==> src/rtl/ext_pkg.sv <==
// Shared definitions for the immediate-extension stage: the extension-mode
// encoding and its field width.
package ext_pkg;

    localparam int EXT_OP_W = 3;

    typedef enum logic [EXT_OP_W-1:0] {
        SIGN     = 3'b000,
        ZERO     = 3'b001,
        HIGH     = 3'b010,
        SIGN_SHL = 3'b011,
        ZERO_SHL = 3'b100
    } ext_op_t;

endpackage

==> src/rtl/ext_core.sv <==
// Combinational immediate extender: turns imm/ext_op/pc into the extended
// immediate, the PC-relative branch target and a reserved-op flag.
module ext_core
    import ext_pkg::*;
#(
    parameter int IMM_W  = 16,
    parameter int DATA_W = 32,
    parameter int SHAMT  = 2
) (
    input  logic [IMM_W-1:0]    imm,
    input  logic [EXT_OP_W-1:0] ext_op,
    input  logic [DATA_W-1:0]   pc,
    output logic [DATA_W-1:0]   ext_imm,
    output logic [DATA_W-1:0]   br_target,
    output logic                bad_op
);

    localparam logic [DATA_W-1:0] PC_STEP = DATA_W'(4);

    logic signed [DATA_W-1:0] w_sext;
    logic        [DATA_W-1:0] w_zext;
    logic        [DATA_W-1:0] w_high;

    assign w_sext = {{(DATA_W-IMM_W){imm[IMM_W-1]}}, imm};
    assign w_zext = {{(DATA_W-IMM_W){1'b0}}, imm};
    assign w_high = {imm, {(DATA_W-IMM_W){1'b0}}};

    always_comb begin
        ext_imm = '0;
        bad_op  = 1'b0;
        case (ext_op_t'(ext_op))
            SIGN:     ext_imm = w_sext;
            ZERO:     ext_imm = w_zext;
            HIGH:     ext_imm = w_high;
            SIGN_SHL: ext_imm = w_sext <<< SHAMT;
            ZERO_SHL: ext_imm = w_zext << SHAMT;
            default:  bad_op  = 1'b1;
        endcase
    end

    // Reserved ops leave ext_imm at zero, so the target degenerates to pc + 4.
    assign br_target = pc + PC_STEP + ext_imm;

endmodule

==> src/rtl/imm_ext_pipe.sv <==
// Registered immediate-extension stage: one ext_core on the input side feeding
// a main output register backed by a single skid entry (2-deep FIFO).
module imm_ext_pipe
    import ext_pkg::*;
#(
    parameter int IMM_W  = 16,
    parameter int DATA_W = 32,
    parameter int SHAMT  = 2
) (
    input  logic                clk,
    input  logic                reset,
    input  logic                flush,
    input  logic                in_valid,
    output logic                in_ready,
    input  logic [IMM_W-1:0]    imm,
    input  logic [EXT_OP_W-1:0] ext_op,
    input  logic [DATA_W-1:0]   pc,
    output logic                out_valid,
    input  logic                out_ready,
    output logic [DATA_W-1:0]   ext_imm,
    output logic [DATA_W-1:0]   br_target,
    output logic                bad_op
);

    logic [DATA_W-1:0] w_ext_p0;
    logic [DATA_W-1:0] w_tgt_p0;
    logic              w_bad_p0;
    logic              w_accept;
    logic              w_consume;

    logic              r_vld_p1;
    logic [DATA_W-1:0] r_ext_p1;
    logic [DATA_W-1:0] r_tgt_p1;
    logic              r_bad_p1;

    logic              r_skid_vld_p1;
    logic [DATA_W-1:0] r_skid_ext_p1;
    logic [DATA_W-1:0] r_skid_tgt_p1;
    logic              r_skid_bad_p1;

    ext_core #(
        .IMM_W  (IMM_W),
        .DATA_W (DATA_W),
        .SHAMT  (SHAMT)
    ) u_core (
        .imm       (imm),
        .ext_op    (ext_op),
        .pc        (pc),
        .ext_imm   (w_ext_p0),
        .br_target (w_tgt_p0),
        .bad_op    (w_bad_p0)
    );

    assign in_ready  = !reset && !flush && !r_skid_vld_p1;
    assign w_accept  = in_valid && in_ready;
    assign w_consume = r_vld_p1 && out_ready;

    // p0 -> p1: main register drives the outputs, skid absorbs one stalled accept.
    always_ff @(posedge clk) begin
        if (reset) begin
            r_vld_p1      <= 1'b0;
            r_ext_p1      <= '0;
            r_tgt_p1      <= '0;
            r_bad_p1      <= 1'b0;
            r_skid_vld_p1 <= 1'b0;
            r_skid_ext_p1 <= '0;
            r_skid_tgt_p1 <= '0;
            r_skid_bad_p1 <= 1'b0;
        end else if (flush) begin
            r_vld_p1      <= 1'b0;
            r_skid_vld_p1 <= 1'b0;
        end else begin
            if (!r_vld_p1 || w_consume) begin
                if (r_skid_vld_p1) begin
                    r_vld_p1 <= 1'b1;
                    r_ext_p1 <= r_skid_ext_p1;
                    r_tgt_p1 <= r_skid_tgt_p1;
                    r_bad_p1 <= r_skid_bad_p1;
                end else if (w_accept) begin
                    r_vld_p1 <= 1'b1;
                    r_ext_p1 <= w_ext_p0;
                    r_tgt_p1 <= w_tgt_p0;
                    r_bad_p1 <= w_bad_p0;
                end else begin
                    r_vld_p1 <= 1'b0;
                end
            end
            // Accept is blocked while skid is full, so these two arms never collide.
            if (w_consume && r_skid_vld_p1) begin
                r_skid_vld_p1 <= 1'b0;
            end else if (w_accept && r_vld_p1 && !out_ready) begin
                r_skid_vld_p1 <= 1'b1;
                r_skid_ext_p1 <= w_ext_p0;
                r_skid_tgt_p1 <= w_tgt_p0;
                r_skid_bad_p1 <= w_bad_p0;
            end
        end
    end

    assign out_valid = r_vld_p1;
    assign ext_imm   = r_ext_p1;
    assign br_target = r_tgt_p1;
    assign bad_op    = r_bad_p1;

endmodule

==> config.mk <==
export PLATFORM = ihp-sg13g2
export DESIGN_NAME = imm_ext_pipe
export DESIGN_NICKNAME = d
export VERILOG_FILES = /design/src/rtl/ext_pkg.sv /design/src/rtl/ext_core.sv /design/src/rtl/imm_ext_pipe.sv
export SDC_FILE = /design/constraint.sdc
export NUM_CORES = 1
export LEC_CHECK = 0
export ABC_AREA = 1
export BUFFER_PORTS_ARGS = -buffer_cell sg13g2_buf_1
export CAP_MARGIN = 40
export CORE_AREA = 35 35 227 230
export CTS_CLUSTER_DIAMETER = 60
export DETAILED_ROUTE_END_ITERATION = 8
export DIE_AREA = 0 0 262 265
export SLEW_MARGIN = 20
export SYNTH_ARGS = -nofsm -noshare
export SYNTH_HDL_FRONTEND = slang
export SYNTH_SLANG_ARGS = --single-unit
==> constraint.sdc <==
create_clock -name clk -period 3.5 [get_ports clk]
set_input_delay 0.35 -clock clk [delete_from_list [all_inputs] [get_ports clk]]
set_output_delay 0.35 -clock clk [all_outputs]
set_load 0.03 [all_outputs]
Yosys cells after proc, flatten, opt, wreduce, memory -nomap -nowiden
Cells that the tools add are included.
{"block": "op_classes", "addsub": 2, "eq_ne": 4, "mux": 10, "n_bitwise": 2, "n_reduce_logical": 20}
{"cell": "case mux 32 bit (5 select lines)", "count": 1}
{"cell": "2-to-1 mux 32 bit", "count": 4}
{"cell": "adder 32 x 3 -> 32 bit (second input constant)", "count": 1}
{"cell": "adder 32 bit", "count": 1}
{"cell": "logical AND 1 bit", "count": 7}
{"cell": "equality test 3 x 2 -> 1 bit (second input constant)", "count": 2}
{"cell": "AND reduction 3 bit", "count": 2}
{"cell": "zero test 1 bit", "count": 5}
{"cell": "2-to-1 mux 1 bit", "count": 5}
{"cell": "OR reduction 5 bit", "count": 1}
{"cell": "equality test 3 x 1 -> 1 bit (second input constant)", "count": 1}
{"cell": "equality test 3 bit (second input constant)", "count": 1}
{"cell": "zero test 3 bit", "count": 1}
{"cell": "OR reduction 3 bit", "count": 1}
{"cell": "NOT 1 bit", "count": 2}
{"cell": "nonzero test 2 bit", "count": 1}
{"cell": "OR reduction 2 bit", "count": 1}
{"cell": "logical OR 1 bit", "count": 1}
{"block": "totals", "register_bits": 132, "inputBits": 56, "out_inout_bits": 67, "word_cells": 46}

Logic depth before layout (Yosys ltp)
{"block": "logic_depth", "word_depth": 7, "ltp_mapped": 39, "depth_no_buf": 39}

Modules after synthesis
Synthesis repeated with hierarchy kept, for this count alone.
{"block": "hier_totals", "hier_cells": 1347, "hier_area_um2": 16675.8}
{"mod": "imm_ext_pipe", "n_inst": 1, "cells_per_inst": 938, "area_per_inst_um2": 12806.0, "seq_area_each_um2": 6466.5}
{"mod": "ext_core", "n_inst": 1, "cells_per_inst": 409, "area_per_inst_um2": 3869.8, "seq_area_each_um2": 0.0}

Worst setup path before layout
Ideal clock, no wire load.
{"block": "synth_timing", "kind": "input-to-reg", "start": "in ext_op[0]", "end": "reg r_tgt_p1[31] (netlist: br_target[31])", "setup_time_ns": 0.128, "arrival_ns": 2.439, "setup_slack_ns": 0.933, "path_stages": 36, "cell_sequence": "nor2_2 nand2_2 nand2_2 nand2_2 o21ai_1 nand2_2 nand2_2 xor2_1 nand3_1 nand2_2 nand3_1 nand2_2 nand3b_1 nand2_2 nand2_2 nand2_2 nand2_2 nand2_2 nand3_1 nand2_2 nand2_2 nand2_2 nand2_2 nand2_2 nand2_2 nand2_2 nand2_2 nand2_2 nand2_2 nand2_2 nand2_2 nand2_2 xnor2_1 nand2_2 nand2_2 a21oi_2"}
{"block": "synth_between", "elab_chain_cells": 5}
{"item": "from (decl)", "line": "imm_ext_pipe.sv:16", "source": "input logic [EXT_OP_W-1:0] ext_op,"}
{"item": "equality test 3 bit (tied with other cells)", "line": "ext_core.sv:31", "source": "case (ext_op_t'(ext_op))"}
{"item": "case mux 32 bit (5 select lines) *", "line": "ext_core.sv:31"}
{"item": "adder 32 bit *", "line": "ext_core.sv:42", "source": "assign br_target = pc + PC_STEP + ext_imm;"}
{"item": "2-to-1 mux 32 bit *", "line": "imm_ext_pipe.sv:79", "source": "end else if (w_accept) begin"}
{"item": "2-to-1 mux 32 bit *", "line": "imm_ext_pipe.sv:74", "source": "if (r_skid_vld_p1) begin"}
{"item": "to (signal assigned)", "line": "imm_ext_pipe.sv:77", "source": "r_tgt_p1 <= r_skid_tgt_p1;"}
{"item": "to (signal assigned)", "line": "imm_ext_pipe.sv:82", "source": "r_tgt_p1 <= w_tgt_p0;"}
{"item": "to (decl)", "line": "imm_ext_pipe.sv:33", "source": "logic [DATA_W-1:0] r_tgt_p1;"}
Mark *: on every way between the ends. The rest lies on a longest branch, timed or not. The select of a mux whose other input is x is not followed.
A chain may end at the register's enable or synchronous reset.

Final worst setup path
{"block": "layout_timing", "start": "in ext_op[1]", "end": "reg r_tgt_p1[31] (netlist: br_target[31])"}
Same word-level chain as after synthesis.

==> run metrics <==
PortBufs between 100 and 150; dpl cells 1296; final setup skew 0.00744 ns; nets@finish 1403; Avg WL per Cell around 26 um; Hold Crit Start flush; clk root buf buf_8; Worst path most repeated cell nand2_2; grt ovf 0; Yosys cell types 28; R2R Path Start r_skid_vld_p1$_SDFFE_PP0P_; max-fanout violation count 1; vias in the first global route 7557; final setup violating endpoints 0; Final HPWL DP 28500 um; delay-heaviest family, CP simple AND/OR/NAND/NOR gates; clock sinks roughly 130; layout cell share with drive strength beyond 1 0.0882; Critical Setup Path Class input port to flip-flop; drt initial violations around 350; Die ar. between 60000 and 70000 sq um; outcome complete, but fails checks; Worst Setup End Kind flip-flop; Max Cap Viol 0; largest net degree at the start of global routing 17; max incr delay on CP 0.18 ns; Starting Density 0.401; CTS tree built; initial antenna violation count 0; PD cells 246 nW/um^2; Fin. Hold Viols 0; WP buf/inv 2; Area Growth Syn to Fin 24.5%; Overall Global Routing Usage 0.0657; Max Fclk 0.357 GHz; Synth Warn # 1; Detailed Routing Iterations Pass 1 4; Metal4 wire len around 1600 um; setup TNS 0 ns; Primary FF master, synth dfrbpq_1; tap cells 0; CTS max path bufs 3; startpoint types input port; first-pass GRT wire length about 52000 um; Residual DRC 0; peak supply drop 4.78 mV; Critical Path Start ext_op[1]; depth of the CTS H-tree 5; routability cong. 0.496; Leak Pwr 1220 nW; Row Count 50; core footprint 36200 sq um; vias per cell roughly 5.6; Post-DRT Antenna Nets 0; Metal2 WL approximately 18000 um; Final Max Slew Viols 0; Metal3 wire length 15000 um; commonest non-fill, non-tap cell in the layout buf_1; ANT cells 0; Worst EP required 3.74 ns; cts repair resizes 0; most frequent cells in the layout 208 x buf_1, 192 x a21oi_1, 138 x o21ai_1, 132 x dfrbpq_1, 132 x tiehi; sequential area share after synthesis 0.446; crit path max-delay cell type buf_1; syn avg cell area about 14 sq um; Setup Fix Bufs, Post-CTS 0; drt total wl 34700 um; die width 262 um; RSZ-0062 raised after global routing no; Post-Synthesis Cells 1015; failing checks max-fanout violations; Cell Count, Final, Fillers Out ~1300; Total Power 4.44 mW; dpl cell area ~17000 sq um; fin crit share 0.799; normalized max-slew margin 0.847; Top Ports 123; Worst EP arrival 3.04 ns; CTS Buf Count 49; Slew @ Worst Pin approximately 0.38 ns; Die H about 270 um; clock-pin slew of the registers on the worst-case setup and hold paths 0.02 ns; Top Metal Used Metal5; hold-fix buffers at CTS 0; Worst Hold Class input port to flip-flop; via count 7538; final instance area 18100 sq um; Skew-Pair Late Insertion Delay 0.37 ns; min Tclk post-route 2.80 ns; Mapped Area 14500 sq um; FF+latch count, synth 132; Max FO, Critical Path 8
## worst paths after layout
| kind | endpoint | slack [ns] | cells past startpoint |
|---|---|---|---|
| hold / removal | r_skid_vld_p1$_SDFFE_PP0P_ | 0.23 | 4 |
| hold reg to reg | r_skid_ext_p1[29]$_SDFFE_PP0P_ | 0.29 | 2 |
| setup reg to reg | r_skid_tgt_p1[19]$_SDFFE_PP0P_ | 1.50 | 9 |
| setup / recovery | br_target[31]$_SDFFE_PP0P_ | 0.70 | 39 |
## synthesized netlist by cell type, types with 2 or more instances
cell type	count	area share
nor2_2	2	0.0015
a221oi_1	2	0.0020
nor3_1	4	0.0025
and2_1	21	0.013
nand2_2	60	0.045
a21o_1	31	0.027
nor2b_1	22	0.014
a21oi_2	3	0.0030
nand2_1	70	0.035
xor2_1	24	0.024
o21ai_1	138	0.086
a22oi_1	13	0.0097
nand2b_1	15	0.0094
buf_1	58	0.029
inv_1	80	0.030
xnor2_1	50	0.050
dfrbpq_1	132	0.45
nand3_1	15	0.0094
a21oi_1	192	0.12
nor2_1	75	0.038
## per-layer routing
metal / vias up / GRT usage
Metal1: 4017 / -
Metal4: 3 / 0
Metal3: 152 / 0.104
Metal2: 3366 / 0.165
Metal5: - / 0
## worst register-to-register path: stages, from the launching register on
cell and delay (ns):
dfrbpq_1 0.24, nor2_1 0.10, nand3_1 0.34, inv_1 0.34, buf_2 0.19, buf_2 0.14
buf_1 0.16, buf_1 0.19, o21ai_1 0.09, a21oi_1 0.08
## cells by family after synthesis
group | count (synthesis) | share of synthesized area
AOI/OAI and AO/OA | 379 | 0.248
and+or+nand+nor | 287 | 0.170
buffers and inverters | 142 | 0.0619
DFF | 132 | 0.446
xor gates and xnor gates | 74 | 0.0740
other | 1 | 0.000500
## final cells by class
type | count | area [sq um]
multi-input combinational | 740 | 7140
sequential | 132 | 6470
clock buffer | 49 | 1500
fill | 2198 | 18100
clock inverter | 4 | 21.8
tie | 132 | 958
timing repair buffer | 210 | 1530
inverter | 82 | 454
## sequential cells by signal, indices dropped and copies added (netlist names)
signal,cells
bad_op,1
br_target,32
ext_imm,32
out_valid,1
r_skid_bad_p1,1
r_skid_ext_p1,32
r_skid_tgt_p1,32
r_skid_vld_p1,1
## where the power goes
group	switching (mW)	total (mW)	internal, mW
sequential	0.00766	2.09	2.08
clock	0.574	1.93	1.36
combinational	0.283	0.426	0.143
total	0.865	4.44	3.58
## metrics by stage
step | utilization | setup WS, ns | hold WS [ns]
after floorplan | - | 0.933 | 0.267
after global placement | 0.457 | 0.440 | 0.278
after detailed placement | 0.457 | 0.376 | 0.280
after CTS | 0.499 | 0.764 | 0.205
after global routing | 0.499 | 0.515 | 0.217
final | 0.499 | 0.702 | 0.231
Power figures use the tool's default switching activity.
